### config.mk
export PLATFORM = ihp-sg13g2
export DESIGN_NAME = instr_fetch_unit
export DESIGN_NICKNAME = d
export VERILOG_FILES = /design/src/rtl/instr_fetch_unit.sv
export SDC_FILE = /design/constraint.sdc
export NUM_CORES = 1
export LEC_CHECK = 0
export ABC_AREA = 1
export BUFFER_PORTS_ARGS = -buffer_cell sg13g2_buf_2
export CORE_MARGIN = 18
export CORE_UTILIZATION = 55
export DETAILED_ROUTE_END_ITERATION = 12
export PLACE_DENSITY = 0.82
export SYNTH_ARGS = -nofsm -noshare
export SYNTH_HDL_FRONTEND = slang
export SYNTH_SLANG_ARGS = --single-unit
### constraint.sdc
create_clock -name clk -period 8.9 [get_ports clk]
set_input_delay 1.78 -clock clk [delete_from_list [all_inputs] [get_ports clk]]
set_output_delay 1.78 -clock clk [all_outputs]
set_load 0.01 [all_outputs]
### src/rtl/instr_fetch_unit.sv
// Instruction fetch unit: issues in-order word reads to instruction memory and
// buffers returned words with their addresses in a prefetch queue for the decoder.
module instr_fetch_unit #(
    parameter int          DEPTH      = 4,
    parameter logic [31:0] RESET_ADDR = 32'h0000_0000
) (
    input  logic                     clk,
    input  logic                     rst,
    input  logic                     redirect_valid,
    input  logic [31:0]              redirect_pc,
    output logic                     imem_req,
    output logic [31:0]              imem_addr,
    input  logic                     imem_gnt,
    input  logic                     imem_rvalid,
    input  logic [31:0]              imem_rdata,
    output logic                     dec_valid,
    output logic [31:0]              dec_instr,
    output logic [31:0]              dec_pc,
    input  logic                     dec_ready,
    output logic [$clog2(DEPTH):0]   fq_count
);

    localparam int                CW      = $clog2(DEPTH) + 1;
    localparam int                PW      = $clog2(DEPTH);
    localparam logic [CW-1:0]     DEPTH_C = CW'(DEPTH);
    localparam logic [CW:0]       DEPTH_W = (CW+1)'(DEPTH);

    logic [31:0]   fetch_pc_q, fetch_pc_d;
    logic [31:0]   resp_pc_q, resp_pc_d;
    logic [CW-1:0] outstanding_q, outstanding_d;
    logic [CW-1:0] drop_cnt_q, drop_cnt_d;
    logic [CW-1:0] count_q, count_d;
    logic [PW-1:0] rd_ptr_q, rd_ptr_d;
    logic [PW-1:0] wr_ptr_q, wr_ptr_d;
    logic [31:0]   q_pc_q [DEPTH];
    logic [31:0]   q_pc_d [DEPTH];
    logic [31:0]   q_instr_q [DEPTH];
    logic [31:0]   q_instr_d [DEPTH];

    logic [CW-1:0] live_s;
    logic [CW:0]   credit_s;
    logic          grant_s;
    logic          rsp_s;
    logic          push_s;
    logic          pop_s;

    // Credit: queued words plus live reads must stay below DEPTH so the queue never overflows.
    always_comb begin
        live_s   = outstanding_q - drop_cnt_q;
        credit_s = {1'b0, count_q} + {1'b0, live_s};
        imem_req = !rst && !redirect_valid && (credit_s < DEPTH_W) && (outstanding_q < DEPTH_C);
        grant_s  = imem_req && imem_gnt;
        rsp_s    = imem_rvalid && (outstanding_q != '0);
        push_s   = rsp_s && (drop_cnt_q == '0) && !redirect_valid;
        pop_s    = dec_ready && (count_q != '0);
    end

    assign imem_addr = fetch_pc_q;
    assign dec_valid = (count_q != '0);
    assign dec_instr = q_instr_q[rd_ptr_q];
    assign dec_pc    = q_pc_q[rd_ptr_q];
    assign fq_count  = count_q;

    // Next-state: a redirect flushes the queue and marks every unreturned read stale.
    always_comb begin
        fetch_pc_d    = fetch_pc_q;
        resp_pc_d     = resp_pc_q;
        outstanding_d = outstanding_q + CW'(grant_s) - CW'(rsp_s);
        drop_cnt_d    = drop_cnt_q;
        count_d       = count_q;
        rd_ptr_d      = rd_ptr_q;
        wr_ptr_d      = wr_ptr_q;
        q_pc_d        = q_pc_q;
        q_instr_d     = q_instr_q;
        if (redirect_valid) begin
            fetch_pc_d = {redirect_pc[31:2], 2'b00};
            resp_pc_d  = {redirect_pc[31:2], 2'b00};
            drop_cnt_d = outstanding_q + CW'(grant_s) - CW'(rsp_s);
            count_d    = '0;
            rd_ptr_d   = '0;
            wr_ptr_d   = '0;
        end else begin
            if (grant_s) begin
                fetch_pc_d = fetch_pc_q + 32'd4;
            end else begin
                fetch_pc_d = fetch_pc_q;
            end
            if (rsp_s && (drop_cnt_q != '0)) begin
                drop_cnt_d = drop_cnt_q - CW'(1);
            end else begin
                drop_cnt_d = drop_cnt_q;
            end
            if (push_s) begin
                q_pc_d[wr_ptr_q]    = resp_pc_q;
                q_instr_d[wr_ptr_q] = imem_rdata;
                wr_ptr_d            = wr_ptr_q + PW'(1);
                resp_pc_d           = resp_pc_q + 32'd4;
            end else begin
                wr_ptr_d = wr_ptr_q;
            end
            if (pop_s) begin
                rd_ptr_d = rd_ptr_q + PW'(1);
            end else begin
                rd_ptr_d = rd_ptr_q;
            end
            count_d = count_q + CW'(push_s) - CW'(pop_s);
        end
    end

    // State registers; reset also clears queue storage so the decoder outputs read zero.
    always_ff @(posedge clk or posedge rst) begin
        if (rst) begin
            fetch_pc_q    <= RESET_ADDR;
            resp_pc_q     <= RESET_ADDR;
            outstanding_q <= '0;
            drop_cnt_q    <= '0;
            count_q       <= '0;
            rd_ptr_q      <= '0;
            wr_ptr_q      <= '0;
            for (int i = 0; i < DEPTH; i++) begin
                q_pc_q[i]    <= 32'h0000_0000;
                q_instr_q[i] <= 32'h0000_0000;
            end
        end else begin
            fetch_pc_q    <= fetch_pc_d;
            resp_pc_q     <= resp_pc_d;
            outstanding_q <= outstanding_d;
            drop_cnt_q    <= drop_cnt_d;
            count_q       <= count_d;
            rd_ptr_q      <= rd_ptr_d;
            wr_ptr_q      <= wr_ptr_d;
            q_pc_q        <= q_pc_d;
            q_instr_q     <= q_instr_d;
        end
    end

endmodule
==> flow_summary.ini, run 1 <==
[status]
status = completed

[timing]
tightest_slew_ps = 354
fin_setup_tns_ps = 0
slew_violations = 0
relSlewSlack_pct = 85.9
drv_fanout = 0
period_minus_slack_ps = 4260
period_share_pct = 47.9
timing.final.ws_setup_ps = 4640
setup_viol = 0
max_freq_mhz = 235
fin_worst_skew_ps = 9.81
grt_setup_unrepaired = false
finalHoldViolCount = 0

[synth]
synthDominantCellAreaShare_pct = 57.3
synth.ff_latch_count = 321
synth.largest_area_cell = dfrbpq_1
syn_inst = 1731
synthTopCellsByArea = dfrbpq_1 57%, nand2_1 12%, o21ai_1 9.8%
syn_area_sq_um = 27500
syn_area_per_cell_sq_um = 15.9
yosysWarningCount = 1
yosysUniqueCellTypes = 29
seq_area_frac_synth_pct = 57.3

[worst_setup_path]
worstPathCellList = buf_2 > nor4_1 > o21ai_1 > a221oi_1 > buf_2
r2r_slack_ps = 5850
critPathLaunchType = input pin
cp.arrival_ps = 2480
critical_path_class = input pin to output pin
crit_top_cell = buf_2
slowest_stage = nor4_1
end_kind = output pin
critPathMaxFanout = 7
timing.rr.start = resp_pc_q[2]$_DFFE_PP0P_
slowest_delay_ps = 200
required_ps = 7120
timing.rr.end = resp_pc_q[31]$_DFFE_PP0P_
worst-r2r-cell-count = 15

[route]
wl_metal3_mm = 24.6
drtIter0Drc = 807
drc = 0
dr_total_vias = 13200
antenna_left = 0
avgViaCountPerCell = 6.47
dr.pass1.iters = 5
wl_metal4_mm = 1.89
postRouteWirelength_mm = 54.7
wl_metal2_mm = 28.2
routedWlPerCell_microns = 26.8

[cts]
cts_buffers = 50
htree_levels = 3
clk_latency_ps = 320
cts_root_buf = buf_8
clk_pin_slew_ps = 30
cts-resized-gates = 0
cts_tree = built
postCtsHoldBufs = 0
cts_buffer_depth = 3
clock_sinks = 321
cts_setup_buffers = 0

[global_route]
grt_overflow = 0
grt_pass1_wl_mm = 87.8
grt_max_degree = 9
antenna_found_initial = 0
grt_pass1_vias = 13300
gr-usage-all-layers_pct = 10.5

[finish]
area_delta_synth_final_pct = 16.5
fin_area_sq_um = 32000
fillers = 2347
antennaDiodeCount = 0
drive_above_1_share_pct = 11.6
final_common_cell = nand2_1
final_cell_mix = 464 x nand2_1, 321 x dfrbpq_1, 296 x o21ai_1
nets = 2106
fin_util_pct = 65.4

[floorplanning]
start_util_pct = 56.1
io_pins = 171
core_sq_um = 48900
die_area_sq_um = 67300
taps = 0
chipWidth_microns = 259
fp-row-count = 58
die_h_microns = 259

[placed_design]
place_area_sq_um = 29600
io_buffer_count = 164
place_hpwl_mm = 41.3
dpl_worst_slack_ps = 4680
gp_congestion = 0.541

[worst_hold_path]
holdCritPathClass = flop to flop
worstHoldStart = q_pc_q[46]$_DFFE_PP0P_
min_path_cells = 2
min_to = q_pc_q[46]$_DFFE_PP0P_

[job]
drv_cap = 0

[pwr]
cellLeakagePower_uw = 1.27
vdd_drop_max_mv = 3.68
powerDensity_nw_per_um2 = 143
-- synthesized netlist by cell type (all sizes together) --
cell type and instances:
a21o 1, a21oi 162, a221oi 1, a22oi 94, and2 1, and3 1
buf 128, dfrbpq 321, dlygate4sd2 1, inv 110, nand2 466, nand2b 10
nand3 39, nand3b 4, nand4 10, nor2 32, nor2b 3, nor3 22
nor4 1, o21ai 296, or2 1, tielo 1, xnor2 20, xor2 6
-- per-layer routing --
metal / track usage (%) / share of wire, %
Metal4: 0.286 / 3.5
Metal2: 25.9 / 52
Metal5: 0 / 0.0037
Metal3: 16.6 / 45
-- registers in the layout (all words and copies together) (netlist names) --
register,cells
q_instr_q,128
imem_addr,30
wr_ptr_q,2
q_pc_q,120
fq_count,3
rd_ptr_q,2
drop_cnt_q,3
outstanding_q,3
resp_pc_q,30
-- worst max-delay path by stage --
| stage | from | slack (ps) | end |
|---|---|---|---|
| 2_1_floorplan | rst | 1500 | drop_cnt_q[0]$_DFFE_PP0P_ |
| 3_3_place_gp | redirect_valid | 4680 | imem_req |
| 3_5_place_dp | redirect_valid | 4680 | imem_req |
| 4_1_cts | redirect_valid | 4630 | imem_req |
| 5_1_grt | rd_ptr_q[1]$_DFFE_PP0P_ | 4560 | dec_instr[8] |
| 6_report | redirect_valid | 4640 | imem_req |
-- layout make-up --
cell class                 instances  area [sq um]  area share (%)
sequential                       321         15700            49.2
multi-input combinational       1170         10100            31.7
timing repair buffer             379          3050            9.53
clock buffer                      58          2430            7.61
inverter                         110           602            1.88
tie                                4          29.0          0.0907
clock inverter                     1          5.44          0.0170
-- report_power, final --
| group | internal, uW | switching (uW) | total (uW) |
|---|---|---|---|
| Clock | 869 | 429 | 1300 |
| Combinational | 312 | 500 | 812 |
| Sequential | 2340 | 117 | 2460 |
| Total | 3520 | 1050 | 4570 |
-- worst max-delay path: cells and delay by family --
family	cells	cell delay, ps
AND/OR/NAND/NOR	1	200
AO/OA/AOI/OAI	2	240
buffers and inverters	2	260
-- metrics by stage --
stage | cells | power [uW] | hold WS (ps)
floorplan | 1734 | 2960 | 268
global placement | 1984 | 3240 | 278
detailed placement | 1984 | 3280 | 281
CTS | 2043 | 4580 | 289
global route | 2043 | 4740 | 298
finish | 2043 | 4570 | 287
-- kinds of logic (layout without fill, tap and decap cells) --
family | after synthesis | in the layout | synth area share (%)
compound gates | 554 | 554 | 18.9
xor+xnor | 26 | 26 | 1.37
buf+inv | 239 | 548 | 5.75
flops | 321 | 321 | 57.3
other cells | 1 | 4 | 0.0264
simple gates | 590 | 590 | 16.6
(Power assumes the default switching activity.)
==> run 2: changes to the inputs <==
--- a/config.mk
+++ b/config.mk
@@ -8,7 +8,7 @@
 export ABC_AREA = 1
 export BUFFER_PORTS_ARGS = -buffer_cell sg13g2_buf_2
 export CORE_MARGIN = 18
-export CORE_UTILIZATION = 55
+export CORE_UTILIZATION = 53
 export DETAILED_ROUTE_END_ITERATION = 12
 export PLACE_DENSITY = 0.82
 export SYNTH_ARGS = -nofsm -noshare
==> constraint.sdc (replaced) <==
create_clock -name clk -period 3.9 [get_ports clk]
set_input_delay 0.78 -clock clk [delete_from_list [all_inputs] [get_ports clk]]
set_output_delay 0.78 -clock clk [all_outputs]
set_load 0.01 [all_outputs]
==> flow_summary.ini, run 2 (synthesis gave the netlist of run 1 again) <==
[route]
routedWlPerCell_microns = 26.4
drc = 0
antenna_left = 0
avgViaCountPerCell = 6.40
dr.pass1.iters = 5
postRouteWirelength_mm = 54.1
drtIter0Drc = 827
dr_total_vias = 13100

[timing]
slew_violations = 0
tightest_slew_ps = 468
fin_setup_tns_ps = 0
finalHoldViolCount = 0
max_freq_mhz = 327
fin_worst_skew_ps = 7.82
hold_ws_ps = 286
drv_fanout = 0
period_minus_slack_ps = 3060
period_share_pct = 78.4
setup_viol = 0
grt_setup_unrepaired = false
relSlewSlack_pct = 81.3

[worst_setup_path]
required_ps = 4100
cp.arrival_ps = 3250
critPathMaxFanout = 5
critPathLaunchType = flop
critical_path_class = flop to flop
end_kind = flop

[cts]
cts_tree = built
postCtsHoldBufs = 0
clk_pin_slew_ps = 30
htree_levels = 3
cts-resized-gates = 0
clock_sinks = 321
cts_root_buf = buf_8
cts_buffers = 50
clk_latency_ps = 320
cts_setup_buffers = 0
cts_buffer_depth = 3

[floorplanning]
taps = 0
fp-row-count = 59
chipWidth_microns = 264
die_area_sq_um = 69500
start_util_pct = 54.2
die_h_microns = 264
io_pins = 171
core_sq_um = 50600

[finish]
top_register = q_instr_q
largest_reg_flops = 128
final_cell_mix = 464 x nand2_1, 321 x dfrbpq_1, 296 x o21ai_1
antennaDiodeCount = 0
largestRegisters = q_instr_q x128, q_pc_q x120
drive_above_1_share_pct = 11.9
fillers = 2442
seq_area_sq_um = 15700
multi_input_area_sq_um = 10100
nets = 2110
final_common_cell = nand2_1
area_delta_synth_final_pct = 16.7

[global_route]
antenna_found_initial = 0
grt_max_degree = 9
grt_overflow = 0
grt_pass1_vias = 13100
gr-usage-all-layers_pct = 10.1
grt_pass1_wl_mm = 85.9

[placed_design]
gp_congestion = 0.540
io_buffer_count = 164
place_hpwl_mm = 40.9

[worst_hold_path]
holdCritPathClass = flop to flop

[status]
status = completed

[job]
drv_cap = 0

[pwr]
powerDensity_nw_per_um2 = 325
cellLeakagePower_uw = 1.38
vdd_drop_max_mv = 4.75
[run 2: layer usage]
layer   up-vias  global-route usage [%]  wire length, microns
Metal1     6696                       -                     -
Metal2     6040                    24.4                 27700
Metal3      370                    16.4                 24400
Metal4        2                   0.385                  2000
Metal5        -                       0                     6
[run 2: final timing paths]
| check | startpoint | endpoint | slack (ps) | cells after the start |
|---|---|---|---|---|
| setup / recovery | resp_pc_q[2]$_DFFE_PP0P_ | resp_pc_q[31]$_DFFE_PP0P_ | 840 | 15 |
| hold / removal | q_instr_q[56]$_DFFE_PP0P_ | q_instr_q[56]$_DFFE_PP0P_ | 290 | 2 |
| setup reg to reg | resp_pc_q[2]$_DFFE_PP0P_ | resp_pc_q[31]$_DFFE_PP0P_ | 840 | 15 |
| hold reg to reg | q_instr_q[56]$_DFFE_PP0P_ | q_instr_q[56]$_DFFE_PP0P_ | 290 | 2 |
| max in group asynchronous | rst | q_instr_q[42]$_DFFE_PP0P_ | 2040 | 6 |
| min in group asynchronous | rst | q_pc_q[83]$_DFFE_PP0P_ | 790 | 2 |
[run 2: report_power, final]
group	total (uW)	switching (uW)	internal [uW]
logic	1840	1130	709
clock network	2950	969	1980
registers	5610	274	5340
[run 2: area by class of cell]
class | instances | share of cell area [%]
Clock buffer | 58 | 7.60
Timing Repair Buffer | 383 | 9.63
Inverter | 110 | 1.89
Tie cell | 4 | 0.0906
Clock inverter | 1 | 0.0170
Multi-Input combinational cell | 1170 | 31.7
Sequential cell | 321 | 49.1
[run 2: critical path, cell delays in order (launching register included)]
cell and delay, ps:
dfrbpq_1 200, nand3_1 210, nor3_1 230, nand4_1 190
nor3_1 230, nand4_1 270, nor3_2 200, nand4_1 300
nor3_2 210, nand4_1 280, nor2_1 150, nand3_1 160
nor3_1 130, nand3_1 90, nand2_1 60, nand2_1 40
[run 2: through the flow]
step | cells | area, sq um | setup slack, ps | total power, uW | util (%)
floorplan | 1734 | 27500 | 181 | 6700 | -
global placement | 1988 | 29600 | 933 | 7400 | 58.4
detailed placement | 1988 | 29600 | 908 | 7480 | 58.4
CTS | 2047 | 32000 | 867 | 10400 | 63.3
global route | 2047 | 32000 | 420 | 10800 | 63.3
finish | 2047 | 32000 | 843 | 10400 | 63.3
==> run 3: changes to the inputs <==
--- a/config.mk
+++ b/config.mk
@@ -8,7 +8,7 @@
 export ABC_AREA = 1
 export BUFFER_PORTS_ARGS = -buffer_cell sg13g2_buf_2
 export CORE_MARGIN = 18
-export CORE_UTILIZATION = 53
+export CORE_UTILIZATION = 55
 export DETAILED_ROUTE_END_ITERATION = 12
 export PLACE_DENSITY = 0.82
 export SYNTH_ARGS = -nofsm -noshare
==> constraint.sdc (replaced) <==
create_clock -name clk -period 2.9 [get_ports clk]
set_input_delay 0.58 -clock clk [delete_from_list [all_inputs] [get_ports clk]]
set_output_delay 0.58 -clock clk [all_outputs]
set_load 0.01 [all_outputs]
==> flow_summary.ini, run 3 (synthesis gave the netlist of run 1 again) <==
[placed_design]
place_hpwl_mm = 42.0
dpl_worst_slack_ps = 107
io_buffer_count = 164
gp_congestion = 0.536

[cts]
clk_latency_ps = 320
clk_pin_slew_ps = 30
cts_tree = built
cts_buffers = 50
cts_buffer_depth = 3
clock_sinks = 321
htree_levels = 3
cts_root_buf = buf_8

[timing]
drv_fanout = 0
hold_ws_ps = 288
slew_violations = 0
period_share_pct = 93.3
timing.final.ws_setup_ps = 195
tightest_slew_ps = 482
max_freq_mhz = 370
grt_setup_unrepaired = true
finalHoldViolCount = 0
setup_viol = 0
fin_worst_skew_ps = 10.7
relSlewSlack_pct = 80.8
period_minus_slack_ps = 2710
fin_setup_tns_ps = 0

[worst_hold_path]
holdCritPathClass = flop to flop
min_path_cells = 2

[global_route]
antenna_found_initial = 0
grt_pass1_wl_mm = 89.2
grt_overflow = 0
gr-usage-all-layers_pct = 10.7
grt_pass1_vias = 13500
grt_max_degree = 9

[finish]
final_common_cell = nand2_1
antennaDiodeCount = 0
largest_reg_flops = 128
drive_above_1_share_pct = 12.7
top_register = q_instr_q
nets = 2129
final_cell_mix = 464 x nand2_1, 321 x dfrbpq_1, 296 x o21ai_1
area_delta_synth_final_pct = 17.4
largestRegisters = q_instr_q x128, q_pc_q x120

[route]
dr_total_vias = 13500
routedWlPerCell_microns = 27.2
drc = 0
avgViaCountPerCell = 6.52
postRouteWirelength_mm = 56.2
dr.pass1.iters = 5
drtIter0Drc = 914
antenna_left = 0

[worst_setup_path]
critPathMaxFanout = 6
critPathLaunchType = flop
worst-r2r-cell-count = 16
cp.arrival_ps = 2900
required_ps = 3090
critical_path_class = flop to flop
end_kind = flop

[pwr]
powerDensity_nw_per_um2 = 435
cellLeakagePower_uw = 1.25
p_total_uw = 14000
vdd_drop_max_mv = 12.7

[job]
drv_cap = 0

[floorplanning]
die_h_microns = 259
die_area_sq_um = 67300
taps = 0
start_util_pct = 56.1
fp-row-count = 58
io_pins = 171
core_sq_um = 48900
chipWidth_microns = 259

[status]
status = completed
-- run 3: stage by stage --
step	instances	util (%)	instance area, sq um
4_1_cts	2056	65.7	32200
5_1_grt	2066	65.9	32200
3_3_place_gp	1997	60.7	29700
6_report	2066	65.9	32200
2_1_floorplan	1734	-	27500
3_5_place_dp	1997	60.7	29700
-- run 3: cell type report --
class                           count  area [sq um]
Tie cell                            4          29.0
Sequential cell                   321         15700
Clock inverter                      1          5.44
Multi-Input combinational cell   1170         10200
Clock buffer                       58          2430
Inverter                          110           608
Timing Repair Buffer              402          3290
Fill cell                        2350         16700
-- run 3: path summary, 6_finish.rpt --
| path | from | end | slack (ps) |
|---|---|---|---|
| worst min-delay path | q_pc_q[60]$_DFFE_PP0P_ | q_pc_q[60]$_DFFE_PP0P_ | 290 |
| min in group asynchronous | rst | q_instr_q[60]$_DFFE_PP0P_ | 700 |
| worst max-delay path | resp_pc_q[5]$_DFFE_PP0P_ | resp_pc_q[31]$_DFFE_PP0P_ | 190 |
| worst min register to register | q_pc_q[60]$_DFFE_PP0P_ | q_pc_q[60]$_DFFE_PP0P_ | 290 |
| max in group asynchronous | rst | q_pc_q[126]$_DFFE_PP0P_ | 1470 |
| worst max register to register | resp_pc_q[5]$_DFFE_PP0P_ | resp_pc_q[31]$_DFFE_PP0P_ | 190 |
-- run 3: critical path, stage by stage, from the launching register on --
cell and delay (ps):
dfrbpq_1 200, inv_1 110, nor3_1 210, nand4_1 210, nor3_2 170, nand4_1 230
nor3_2 190, nand4_1 210, nor3_2 190, nand4_1 150, buf_2 120, buf_1 80
nor3_2 140, nand4_1 160, a21oi_1 110, nand2_1 70, nand2_1 40
-- run 3: routing by layer --
layer / global-route usage (%) / wire (microns) / vias to the layer above
Metal5: 0 / 0 / -
Metal3: 17.0 / 25200 / 457
Metal1: - / - / 6736
Metal4: 0.324 / 2560 / 0
Metal2: 26.4 / 28400 / 6285
-- run 3: report_power, final --
| part | switching [uW] | total [uW] | internal [uW] |
|---|---|---|---|
| clock network | 1310 | 3980 | 2670 |
| registers | 362 | 7540 | 7180 |
| logic | 1550 | 2520 | 965 |
-- run 3: what timing repair did --
action | 4_1_cts | 5_1_grt
endpoints found under the setup margin | 0 | 11
setup buffers | 0 | 10
gates resized for setup | 0 | 1
hold buffers | 0 | 0
